===== config.mk =====
export PLATFORM = asap7
export DESIGN_NAME = ram_arbiter
export DESIGN_NICKNAME = d
export VERILOG_FILES = /design/src/rtl/ram_arbiter.sv
export SDC_FILE = /design/constraint.sdc
export NUM_CORES = 1
export LEC_CHECK = 0
export BUFFER_PORTS_ARGS = -buffer_cell BUFx4_ASAP7_75t_R
export CORE_MARGIN = 2.5
export CORE_UTILIZATION = 52
export CORNER = TC
export CTS_CLUSTER_SIZE = 40
export DETAILED_ROUTE_END_ITERATION = 10
export HOLD_SLACK_MARGIN = 2.0
export PLACE_DENSITY = 0.87
export SLEW_MARGIN = 20
export SYNTH_ARGS = -nofsm -noshare
export SYNTH_HDL_FRONTEND = slang
export SYNTH_SLANG_ARGS = --single-unit

===== constraint.sdc =====
# times in ps, capacitances in fF
create_clock -name clock -period 410 [get_ports clock]
set_input_delay 61.5 -clock clock [delete_from_list [all_inputs] [get_ports clock]]
set_output_delay 61.5 -clock clock [all_outputs]
set_load 5 [all_outputs]

===== src/rtl/ram_arbiter.sv =====
// Two-port round-robin arbiter in front of a single-port RAM.
// Each access walks IDLE -> ISSUE -> DONE, so ack arrives on the third cycle.
module ram_arbiter #(
  parameter int AW = 10,
  parameter int DW = 32
) (
  input  logic          clock,
  input  logic          reset,
  input  logic          req0,
  input  logic          req1,
  input  logic          write0,
  input  logic          write1,
  input  logic [AW-1:0] addr0,
  input  logic [AW-1:0] addr1,
  input  logic [DW-1:0] value0,
  input  logic [DW-1:0] value1,
  output logic          ack0,
  output logic          ack1,
  output logic [DW-1:0] rdata,
  output logic          busy,
  output logic [AW-1:0] ram_addr,
  output logic          ram_write,
  output logic [DW-1:0] ram_value,
  input  logic [DW-1:0] result
);

  typedef enum logic [1:0] {
    IDLE  = 2'd0,
    ISSUE = 2'd1,
    DONE  = 2'd2
  } state_t;

  state_t        state_reg, state_next;
  logic          ptr_reg, ptr_next;
  logic          grant_reg, grant_next;
  logic          write_reg, write_next;
  logic [AW-1:0] addr_reg, addr_next;
  logic [DW-1:0] value_reg, value_next;

  logic [1:0]    req_vec;
  logic [1:0]    write_vec;
  logic [1:0]    ack_vec;
  logic [AW-1:0] addr_vec  [2];
  logic [DW-1:0] value_vec [2];
  logic          sel;

  assign req_vec      = {req1, req0};
  assign write_vec    = {write1, write0};
  assign addr_vec[0]  = addr0;
  assign addr_vec[1]  = addr1;
  assign value_vec[0] = value0;
  assign value_vec[1] = value1;

  // Contention goes to the pointer's port; otherwise the lone requester wins.
  always_comb begin
    sel = req_vec[1];
    if (req_vec == 2'b11) begin
      sel = ptr_reg;
    end
  end

  always_comb begin
    state_next = state_reg;
    ptr_next   = ptr_reg;
    grant_next = grant_reg;
    write_next = write_reg;
    addr_next  = addr_reg;
    value_next = value_reg;
    case (state_reg)
      IDLE: begin
        if (|req_vec) begin
          grant_next = sel;
          ptr_next   = ~sel;
          write_next = write_vec[sel];
          addr_next  = addr_vec[sel];
          value_next = value_vec[sel];
          state_next = ISSUE;
        end
      end
      ISSUE:   state_next = DONE;
      DONE:    state_next = IDLE;
      default: state_next = IDLE;
    endcase
  end

  always_ff @(posedge clock) begin
    if (reset) begin
      state_reg <= IDLE;
      ptr_reg   <= 1'b0;
      grant_reg <= 1'b0;
      write_reg <= 1'b0;
      addr_reg  <= '0;
      value_reg <= '0;
    end else begin
      state_reg <= state_next;
      ptr_reg   <= ptr_next;
      grant_reg <= grant_next;
      write_reg <= write_next;
      addr_reg  <= addr_next;
      value_reg <= value_next;
    end
  end

  // Gating with reset aborts an in-flight access without a stray ack.
  for (genvar gi = 0; gi < 2; gi++) begin : g_ack
    localparam logic PORT = 1'(gi);
    assign ack_vec[gi] = (state_reg == DONE) && (grant_reg == PORT) && !reset;
  end

  assign ack0      = ack_vec[0];
  assign ack1      = ack_vec[1];
  assign busy      = (state_reg != IDLE);
  assign ram_addr  = addr_reg;
  assign ram_value = value_reg;
  assign ram_write = (state_reg == ISSUE) && write_reg && !reset;
  assign rdata     = result;

endmodule


Yosys cells after proc, flatten, opt, wreduce, memory -nomap -nowiden
Index checks and enable logic that the tools add are counted.
{ "classes": {"order_cmp": 2, "eq_ne": 4, "muxes": 11, "bitwise": 3, "n_reduce_logical": 11} }
{ "op_table": {"columns": ["op", "n"], "rows": [
  ["32-bit 2-to-1 mux", 3],
  ["10-bit 2-to-1 mux", 3],
  ["1-bit logical AND", 6],
  ["2-bit == test, second input constant", 2],
  ["2-bit one-hot mux with 2 select lines", 1],
  ["1-bit 2-to-1 mux", 3],
  ["2-bit by 1-bit == test with 1-bit output, second input constant", 1],
  ["2-bit greater-or-equal comparator, second input constant", 1],
  ["2-bit logical NOT", 1],
  ["1-bit by 2-bit less-than comparator with 1-bit output, second input constant", 1],
  ["2-bit 2-to-1 mux", 1],
  ["2-bit inequality test, second input constant", 1],
  ["1-bit inverter", 2],
  ["1-bit inverter with 2-bit output", 1],
  ["2-bit AND reduction", 1],
  ["2-bit nonzero test", 1],
  ["2-bit OR reduction", 1],
  ["1-bit logical NOT", 1]
]} }
{ "totals": {"ff_bits": 47, "wordCells": 37} }

Depth between registers and ports, before layout
Gate-level depths: netlist of run 1.
{ "depth": {"word_depth": 6, "ltp_mapped": 6, "depth_no_buf": 3} }

Worst setup path after synthesis of run 1
No wires, ideal clock.
{ "synth_path": {"path_kind": "register to output", "start": "register state_reg[0]", "end": "output port ack1", "arrival_ps": 187.7, "required_time_ps": 348.5, "path_slack_ps": 160.8, "stages_incl_launch_ff": 6, "path_buffers": 2, "path_cell_list": "DFFHQNx1 -> BUFx3 -> BUFx2 -> INVx1 -> OR4x1 -> INVx1"} }
{ "synth_via": {"elab_chain_len": 3} }
{ "synth_rtl": {"columns": ["element", "line", "source"], "rows": [
  ["start, declared", "33", "state_t state_reg, state_next;"],
  ["start signal, assigned", "95", "state_reg <= state_next;"],
  ["2-bit == test", "107", "assign ack_vec[gi] = (state_reg == DONE) && (grant_reg == PORT) && !reset;"],
  ["1-bit logical AND (2 in series)", "107", null],
  ["end, declared", "18", "output logic ack1,"]
]} }
No other way between the ends.

Worst setup path in the final report of run 1
{ "layout_path": {"start": "register state_reg[0]", "end": "output port busy"} }
{ "layout_via": {"elab_chain_len": 1} }
{ "layout_rtl": {"columns": ["element", "line", "source"], "rows": [
  ["2-bit nonzero test", "112", "assign busy = (state_reg != IDLE);"],
  ["end, declared", "20", "output logic busy,"]
]} }
No other way between the ends.

==> results.yml, run 1 <==
worst_hold_path:
  hold_path.class: "in2reg"
  whs_path_depth: 3
  hold_path_startpoint: "write1"
sta:
  holdWs_ps: 44.4
  maxSlewViolCount: 0
  worst_clock_skew_ps: 6.34
  setup-violations-final: 0
  timing.final.crit_period_ps: 395
  unrepaired_setup_endpoints_after_global_routing: "false"
  finalCritPeriodShare_pct: 96.3
  slew_headroom_pct: 47.4
  number_of_failing_hold_endpoints_at_the_final_stage: 0
  worst-slew-pin-transition_ps: 168
  setup-tns-final_ps: 0
  clock.fmax_mhz: 2530
yosys:
  post_synth_inst_count: 404
  synth_async_sr_flop_share_pct: 0
  synth_ff_type: "DFFHQNx1_ASAP7_75t_R"
  synthDominantAreaCellType: "DFFHQNx1_ASAP7_75t_R"
  cells_taking_the_most_area_after_synthesis: "DFFHQNx1_ASAP7_75t_R 27%, OA31x2_ASAP7_75t_R 18%, OA211x2_ASAP7_75t_R 10%, BUFx2_ASAP7_75t_R 9.8%, AND4x1_ASAP7_75t_R 8.8%"
  syn_avg_cell_area_sq_um: 0.126
  synth_seq_area_share_pct: 26.8
  synth.most_common_cell: "BUFx2_ASAP7_75t_R"
  ys_types: 16
  postSynthRegisterBits: 47
  synthTopCellsByCount: "69 x BUFx2_ASAP7_75t_R, 49 x INVx1_ASAP7_75t_R, 47 x DFFHQNx1_ASAP7_75t_R, 45 x AND3x1_ASAP7_75t_R, 45 x OA211x2_ASAP7_75t_R"
  synth_largest_type_area_fraction_pct: 26.8
  synth.cell_area_sq_um: 51.1
  synthesis.nets: 526
  ys.warnings.count: 1
route:
  totalWireLength_um: 1370
  drt_iter0_drc: 76
  routed-wl-m3_um: 539
  routed_m2_length_um: 461
  dr.pass1.iters: 4
  routedWlPerCell_um: 2.51
  num_vias: 3967
  drc: 0
  drt.antenna.violating_nets: 0
  m4WireLength_um: 187
  via_per_inst: 7.27
clocking:
  clock_path_buffers: 2
  post_cts_resize_count: 0
  tritoncts.num_buffers: 5
  cts_setup_buffers: 0
  cts_tree: "built"
  clk_pin_slew_worst_paths_ps: 42
  clock_tree.htree_level_count: 2
  clock-root-buffer: "BUFx2_ASAP7_75t_R"
  insertion_delay_ps: 56
  cts_sinks: 47
  ctsHoldBuffers: 0
floorplanning:
  floorplan.initialDensity_pct: 55.0
  core_area_sq_um: 92.9
  fp.dieArea_sq_um: 222
  die_h_um: 14.9
  floorplan.die.width_um: 14.9
  top_level_ports: 200
  num_rows: 35
job:
  timing.max_cap.violations: 0
cells_and_area:
  design.final.nets: 598
  postLayoutCellArea_sq_um: 61.4
  largest_reg_flops: 32
  num_antenna_cells: 0
  drive_above_1_share_pct: 53.4
  syn_to_final_growth_pct: 20.1
power:
  power.leakage_nw: 54.3
  vdd.ir_drop.worst_v: 0.00241
  power.density_nw_per_um2: 6140
placement:
  gp_congestion: 0.524
  placement.cell_area_sq_um: 60.8
  port_buffers: 135
  dpl.hpwl_um: 1040
run_status:
  run_status: "complete, no violations"
worst_setup_path:
  cp_data_arrival_time_ps: 333
  timing.critical_path.to: "busy"
  library_cell_contributing_the_largest_single_delay_on_the_critical_path: "DFFHQNx1_ASAP7_75t_R"
  critical_path_class: "reg2out"
  critical_path_cell_count: 3
  crit_path_start_kind: "flop"
  worst_r2r_endpoint: "ram_value[23]"
  critical_path.cell_chain: "AND2x2 > INVx1 > BUFx4"
  worst_path_dominant_cell_family: "flip-flops"
  end_kind: "output port"
  reg2reg_slack_ps: 94
  critPathRequiredTime_ps: 349
  crit_path_max_incr_delay_ps: 107
  cp_buf_inv_count: 2
  cp_max_fo: 46
  worst-r2r-cell-count: 4
  crit-reg2reg-launch: "state_reg[0]"
  critPathLaunch: "state_reg[0]"
global_routing:
  vias_in_the_first_global_route: 3696
  largest_net_degree_at_the_start_of_global_routing: 48
  globalRoute.totalOverflow: 0
  grt_pass1_wl_um: 2020
  global_route.usage.total_pct: 7.07
## layout by cell type (no fill, tap or decap), types with 6 or more instances in the layout
| master | n |
|---|---|
| AND3x1_ASAP7_75t_R | 45 |
| BUFx3_ASAP7_75t_R | 8 |
| BUFx2_ASAP7_75t_R | 6 |
| AND4x1_ASAP7_75t_R | 44 |
| DFFHQNx1_ASAP7_75t_R | 47 |
| OA31x2_ASAP7_75t_R | 43 |
| BUFx4_ASAP7_75t_R | 135 |
| INVx1_ASAP7_75t_R | 49 |
| NOR2x2_ASAP7_75t_R | 10 |
| NOR2x1_ASAP7_75t_R | 35 |
| OA211x2_ASAP7_75t_R | 45 |
## stage by stage
stage,util (%),worst slack (ps),total power [mW],std cells
after floorplan,-,161,0.301,404
after global placement,65.5,84.2,0.324,539
after detailed placement,65.5,87.8,0.326,539
after CTS,66.1,18.4,0.379,546
after global routing,66.1,1.57,0.389,546
final,66.1,15.2,0.377,546
## metal layers
metal	vias to the layer above	track usage [%]	share of wire [%]
M7	-	0	0
M6	0	0.107	0.073
M5	12	5.88	13
M4	139	3.90	14
M3	303	11.7	39
M2	1972	13.7	34
M1	1541	-	-
## power breakdown
part | switching (mW) | internal, mW
registers | 0.0107 | 0.152
logic | 0.0775 | 0.0791
clock network | 0.0417 | 0.0160
total | 0.130 | 0.247
## cells by family after synthesis
| family | synth area share (%) |
|---|---|
| AO/OA/AOI/OAI | 29.1 |
| buffers and inverters | 17.7 |
| flip-flops | 26.8 |
| AND/OR/NAND/NOR | 26.4 |
## area by class of cell
cell class / count / area (sq um)
fill: 480 / 31.5
multi-input combinational: 229 / 28.3
timing repair buffer: 144 / 14.6
sequential: 47 / 13.7
inverter: 49 / 2.14
tap: 70 / 2.04
clock buffer: 6 / 0.437
clock inverter: 1 / 0.0729
## worst min path at each step
stage | endpoint | slack, ps
2_1_floorplan | ram_value[12] | 75
3_3_place_gp | ram_value[14] | 78
3_5_place_dp | ram_value[17] | 78
4_1_cts | ram_value[31] | 43
5_1_grt | write_reg | 40
6_report | write_reg | 44
## worst register-to-register path: cells and delay by family, from the launching register on
family	cells	stage delay [ps]
compound gates	2	101
simple gates	1	45
flops	1	102
buf+inv	1	57
Power figures use the tool's default switching activity.
==> inputs of run 2 (changes only) <==
Settings changed: CORE_UTILIZATION 52 to 48, PLACE_DENSITY 0.87 to 0.81.
Clock period 410 ps to 370 ps, I/O delays scaled along.
==> results.yml, run 2 (same netlist as run 1, synthesis figures left out) <==
sta:
  slew_headroom_pct: 62.3
  setup-violations-final: 0
  timing.final.crit_period_ps: 319
  clock.fmax_mhz: 3140
  maxSlewViolCount: 0
  final_critical_path_setup_slack_ps: 51.3
  unrepaired_setup_endpoints_after_global_routing: "false"
  worst_clock_skew_ps: 6.10
  finalCritPeriodShare_pct: 86.1
  worst-slew-pin-transition_ps: 121
  setup-tns-final_ps: 0
  number_of_failing_hold_endpoints_at_the_final_stage: 0
global_routing:
  grt_pass1_wl_um: 2100
  largest_net_degree_at_the_start_of_global_routing: 48
  vias_in_the_first_global_route: 3788
  globalRoute.totalOverflow: 0
  global_route.usage.total_pct: 7.05
floorplanning:
  core_area_sq_um: 102
  die_h_um: 15.3
  fp.dieArea_sq_um: 235
  floorplan.die.width_um: 15.3
  top_level_ports: 200
  num_rows: 37
  floorplan.initialDensity_pct: 49.8
route:
  drt_iter0_drc: 66
  via_per_inst: 7.29
  num_vias: 4038
  routedWlPerCell_um: 2.58
  drt.antenna.violating_nets: 0
  dr.pass1.iters: 2
  drc: 0
  totalWireLength_um: 1430
cells_and_area:
  fillerInstances: 554
  most-common-layout-cells: "135 x BUFx4_ASAP7_75t_R, 49 x INVx1_ASAP7_75t_R, 47 x DFFHQNx1_ASAP7_75t_R"
  syn_to_final_growth_pct: 21.5
  design.final.nets: 603
  num_antenna_cells: 0
  drive_above_1_share_pct: 53.8
  largest_reg_flops: 32
  final_common_cell: "BUFx4_ASAP7_75t_R"
placement:
  dpl.hpwl_um: 1120
  post-place-ws_ps: 88.7
  port_buffers: 135
  gp_congestion: 0.530
clocking:
  cts_setup_buffers: 0
  ctsHoldBuffers: 0
  clock-root-buffer: "BUFx2_ASAP7_75t_R"
  tritoncts.num_buffers: 5
  insertion_delay_ps: 56
  clock_path_buffers: 2
  cts_sinks: 47
  post_cts_resize_count: 0
  clock_tree.htree_level_count: 2
  cts_tree: "built"
  clk_pin_slew_worst_paths_ps: 40
power:
  power.combinational.fraction_pct: 42.7
  seqPwrFrac_pct: 42.8
  vdd.ir_drop.worst_v: 0.00244
  power_switching_uw: 144
  switching_share_pct: 34.3
  clock_power_share_pct: 14.5
  p_int_uw: 275
  power.density_nw_per_um2: 6750
  power.leakage_nw: 55.2
worst_setup_path:
  critPathLaunch: "state_reg[0]"
  end_kind: "output port"
  worst-r2r-cell-count: 4
  timing.critical_path.to: "ack1"
  cp_data_arrival_time_ps: 263
  cp_max_fo: 22
  crit_path_start_kind: "flop"
  worst_r2r_endpoint: "ram_addr[1]"
  reg2reg_slack_ps: 79
  crit-reg2reg-launch: "state_reg[1]"
  critical_path_class: "reg2out"
  critPathRequiredTime_ps: 315
worst_hold_path:
  hold_path_startpoint: "value1[25]"
  hold_path.class: "in2reg"
run_status:
  run_status: "complete, no violations"
job:
  timing.max_cap.violations: 0
## run 2: routing by layer
layer | routed length (um) | track usage [%]
M7 | 0 | 0
M6 | 0 | 0.104
M5 | 146 | 3.94
M4 | 207 | 3.85
M3 | 619 | 13.7
M2 | 457 | 13.1
## run 2: final cells by class
cell class,count,area [sq um],area share [%]
inverter,49,2.14,3.45
timing repair buffer,149,15.3,24.6
tap,74,2.16,3.48
sequential,47,13.7,22.1
clock buffer,6,0.437,0.705
multi-input combinational,229,28.3,45.6
## run 2: worst min-delay path by stage
stage                         end  slack, ps  cells after the start
floorplan           ram_value[12]         75                      2
global placement     ram_value[1]         77                      2
detailed placement   ram_value[1]         78                      2
CTS                 ram_value[16]         39                      3
global route        ram_value[27]         36                      3
finish              ram_value[25]         39                      3
## run 2: per-stage QoR
step	util (%)	total power, mW	area [sq um]	std cells	hold WS [ps]
after detailed placement	60.1	0.366	61.6	548	77.6
after CTS	60.6	0.421	62.1	554	38.7
after floorplan	-	0.334	51.1	404	75.1
after global routing	60.6	0.431	62.1	554	36.3
after global placement	60.1	0.364	61.6	548	77.5
final	60.6	0.419	62.1	554	38.8
## run 2: worst max-delay path: stages, from the launching register on
cell,delay (ps)
DFFHQNx1_ASAP7_75t_R,67
BUFx3_ASAP7_75t_R,41
INVx1_ASAP7_75t_R,18
OR4x1_ASAP7_75t_R,39
INVx1_ASAP7_75t_R,10
BUFx4_ASAP7_75t_R,29
## run 2: power groups by stage
| stage | clock network, mW | logic (mW) | registers [mW] |
|---|---|---|---|
| after global routing | 0.0648 | 0.186 | 0.180 |
| after detailed placement | 0 | 0.180 | 0.186 |
| after floorplan | 0 | 0.150 | 0.184 |
| final | 0.0608 | 0.179 | 0.179 |
| after CTS | 0.0614 | 0.180 | 0.179 |
| after global placement | 0 | 0.178 | 0.186 |
==> inputs of run 3 (changes only) <==
--- a/config.mk
+++ b/config.mk
@@ -7,4 +7,5 @@
 export LEC_CHECK = 0
 export BUFFER_PORTS_ARGS = -buffer_cell BUFx4_ASAP7_75t_R
+export CAP_MARGIN = 40
 export CORE_MARGIN = 2.5
 export CORE_UTILIZATION = 48
==> constraint.sdc (replaced) <==
# times in ps, capacitances in fF
create_clock -name clock -period 370 [get_ports clock]
set_input_delay 37 -clock clock [delete_from_list [all_inputs] [get_ports clock]]
set_output_delay 37 -clock clock [all_outputs]
set_load 5 [all_outputs]
==> results.yml, run 3 (same netlist as run 1, synthesis figures left out) <==
run_status:
  run_status: "complete, no violations"
cells_and_area:
  num_antenna_cells: 0
  final_common_cell: "BUFx4_ASAP7_75t_R"
  design.final.nets: 599
  drive_above_1_share_pct: 53.6
  largest_reg_flops: 32
  most-common-layout-cells: "135 x BUFx4_ASAP7_75t_R, 49 x INVx1_ASAP7_75t_R, 47 x DFFHQNx1_ASAP7_75t_R"
  post-route-util_pct: 60.7
  postLayoutCellArea_sq_um: 62.2
  syn_to_final_growth_pct: 21.9
global_routing:
  vias_in_the_first_global_route: 3708
  largest_net_degree_at_the_start_of_global_routing: 48
  globalRoute.totalOverflow: 0
  grt_pass1_wl_um: 2040
  global_route.usage.total_pct: 6.84
route:
  drc: 0
  routedWlPerCell_um: 2.55
  num_vias: 3989
  via_per_inst: 7.23
  dr.pass1.iters: 3
  totalWireLength_um: 1410
  drt_iter0_drc: 111
  drt.antenna.violating_nets: 0
worst_setup_path:
  critPathRequiredTime_ps: 333
  worst-r2r-cell-count: 3
  crit_path_start_kind: "flop"
  critical_path_class: "reg2out"
  cp_data_arrival_time_ps: 303
  end_kind: "output port"
  cp_max_fo: 45
clocking:
  post_cts_resize_count: 0
  cts_tree: "built"
  clock_tree.htree_level_count: 2
  tritoncts.num_buffers: 5
  insertion_delay_ps: 56
  clock_path_buffers: 2
  cts_sinks: 47
  clk_pin_slew_worst_paths_ps: 45
  cts_setup_buffers: 0
  ctsHoldBuffers: 0
  clock-root-buffer: "BUFx2_ASAP7_75t_R"
sta:
  clock.fmax_mhz: 2940
  maxSlewViolCount: 0
  number_of_failing_hold_endpoints_at_the_final_stage: 0
  finalCritPeriodShare_pct: 91.9
  holdWs_ps: 18.7
  worst-slew-pin-transition_ps: 168
  unrepaired_setup_endpoints_after_global_routing: "false"
  timing.final.crit_period_ps: 340
  setup-violations-final: 0
  worst_clock_skew_ps: 5.93
  slew_headroom_pct: 47.4
  setup-tns-final_ps: 0
floorplanning:
  floorplan.initialDensity_pct: 49.8
  floorplan.die.width_um: 15.3
  die_h_um: 15.3
  core_area_sq_um: 102
  num_rows: 37
  top_level_ports: 200
  fp.dieArea_sq_um: 235
placement:
  dpl.hpwl_um: 1080
  gp_congestion: 0.523
  placement.cell_area_sq_um: 61.2
  port_buffers: 135
power:
  vdd.ir_drop.worst_v: 0.00309
  post-layout-total-power_uw: 458
  power.density_nw_per_um2: 7350
  power.leakage_nw: 55.6
worst_hold_path:
  hold_path.class: "in2reg"
  whs_path_depth: 3
job:
  timing.max_cap.violations: 0
-- run 3: changes by cell type in the layout (fill, tap and decap cells not counted), sizes merged --
cell | previous run | this run
BUF | 155 | 153
-- run 3: worst paths after layout --
| kind | slack (ps) | to | from |
|---|---|---|---|
| worst max register to register | 110 | ram_value[11] | state_reg[0] |
| worst max-delay path | 30 | ram_write | state_reg[1] |
| worst min register to register | 77 | ram_addr[8] | ram_addr[8] |
| worst min-delay path | 19 | ram_addr[2] | addr1[2] |
-- run 3: metrics by stage --
step,setup slack (ps),std cells
3_5_place_dp,105,544
6_report,30.1,552
3_3_place_gp,108,544
4_1_cts,36.9,552
2_1_floorplan,145,404
5_1_grt,12.9,552
-- run 3: layer usage --
layer	wire [um]	share of wire, %	vias to the layer above	GRT usage (%)
M1	-	-	1544	-
M2	467	33	1990	13.5
M3	571	41	309	12.0
M4	202	14	138	3.80
M5	162	12	8	4.56
M6	0	0	0	0.104
M7	0	0	-	0
-- run 3: worst max-delay path, cell delays in order, from the launching register on --
cell and delay (ps):
DFFHQNx1_ASAP7_75t_R 68, BUFx3_ASAP7_75t_R 62, INVx1_ASAP7_75t_R 25, OR4x1_ASAP7_75t_R 39
INVx1_ASAP7_75t_R 10, BUFx4_ASAP7_75t_R 29
-- run 3: cell type report --
cell class | count | area [sq um]
repair buffers | 145 | 14.8
clock buffers | 8 | 1.08
well taps | 74 | 2.16
fillers | 528 | 40.3
inverters | 49 | 2.14
multi-input cells | 229 | 28.3
flip-flops and latches | 47 | 13.7
-- run 3: report_power, final --
group          internal [mW]  leakage [nW]  switching [mW]
Sequential             0.168          10.6          0.0110
Combinational         0.0887          43.6          0.0876
Clock                 0.0544          1.43          0.0480
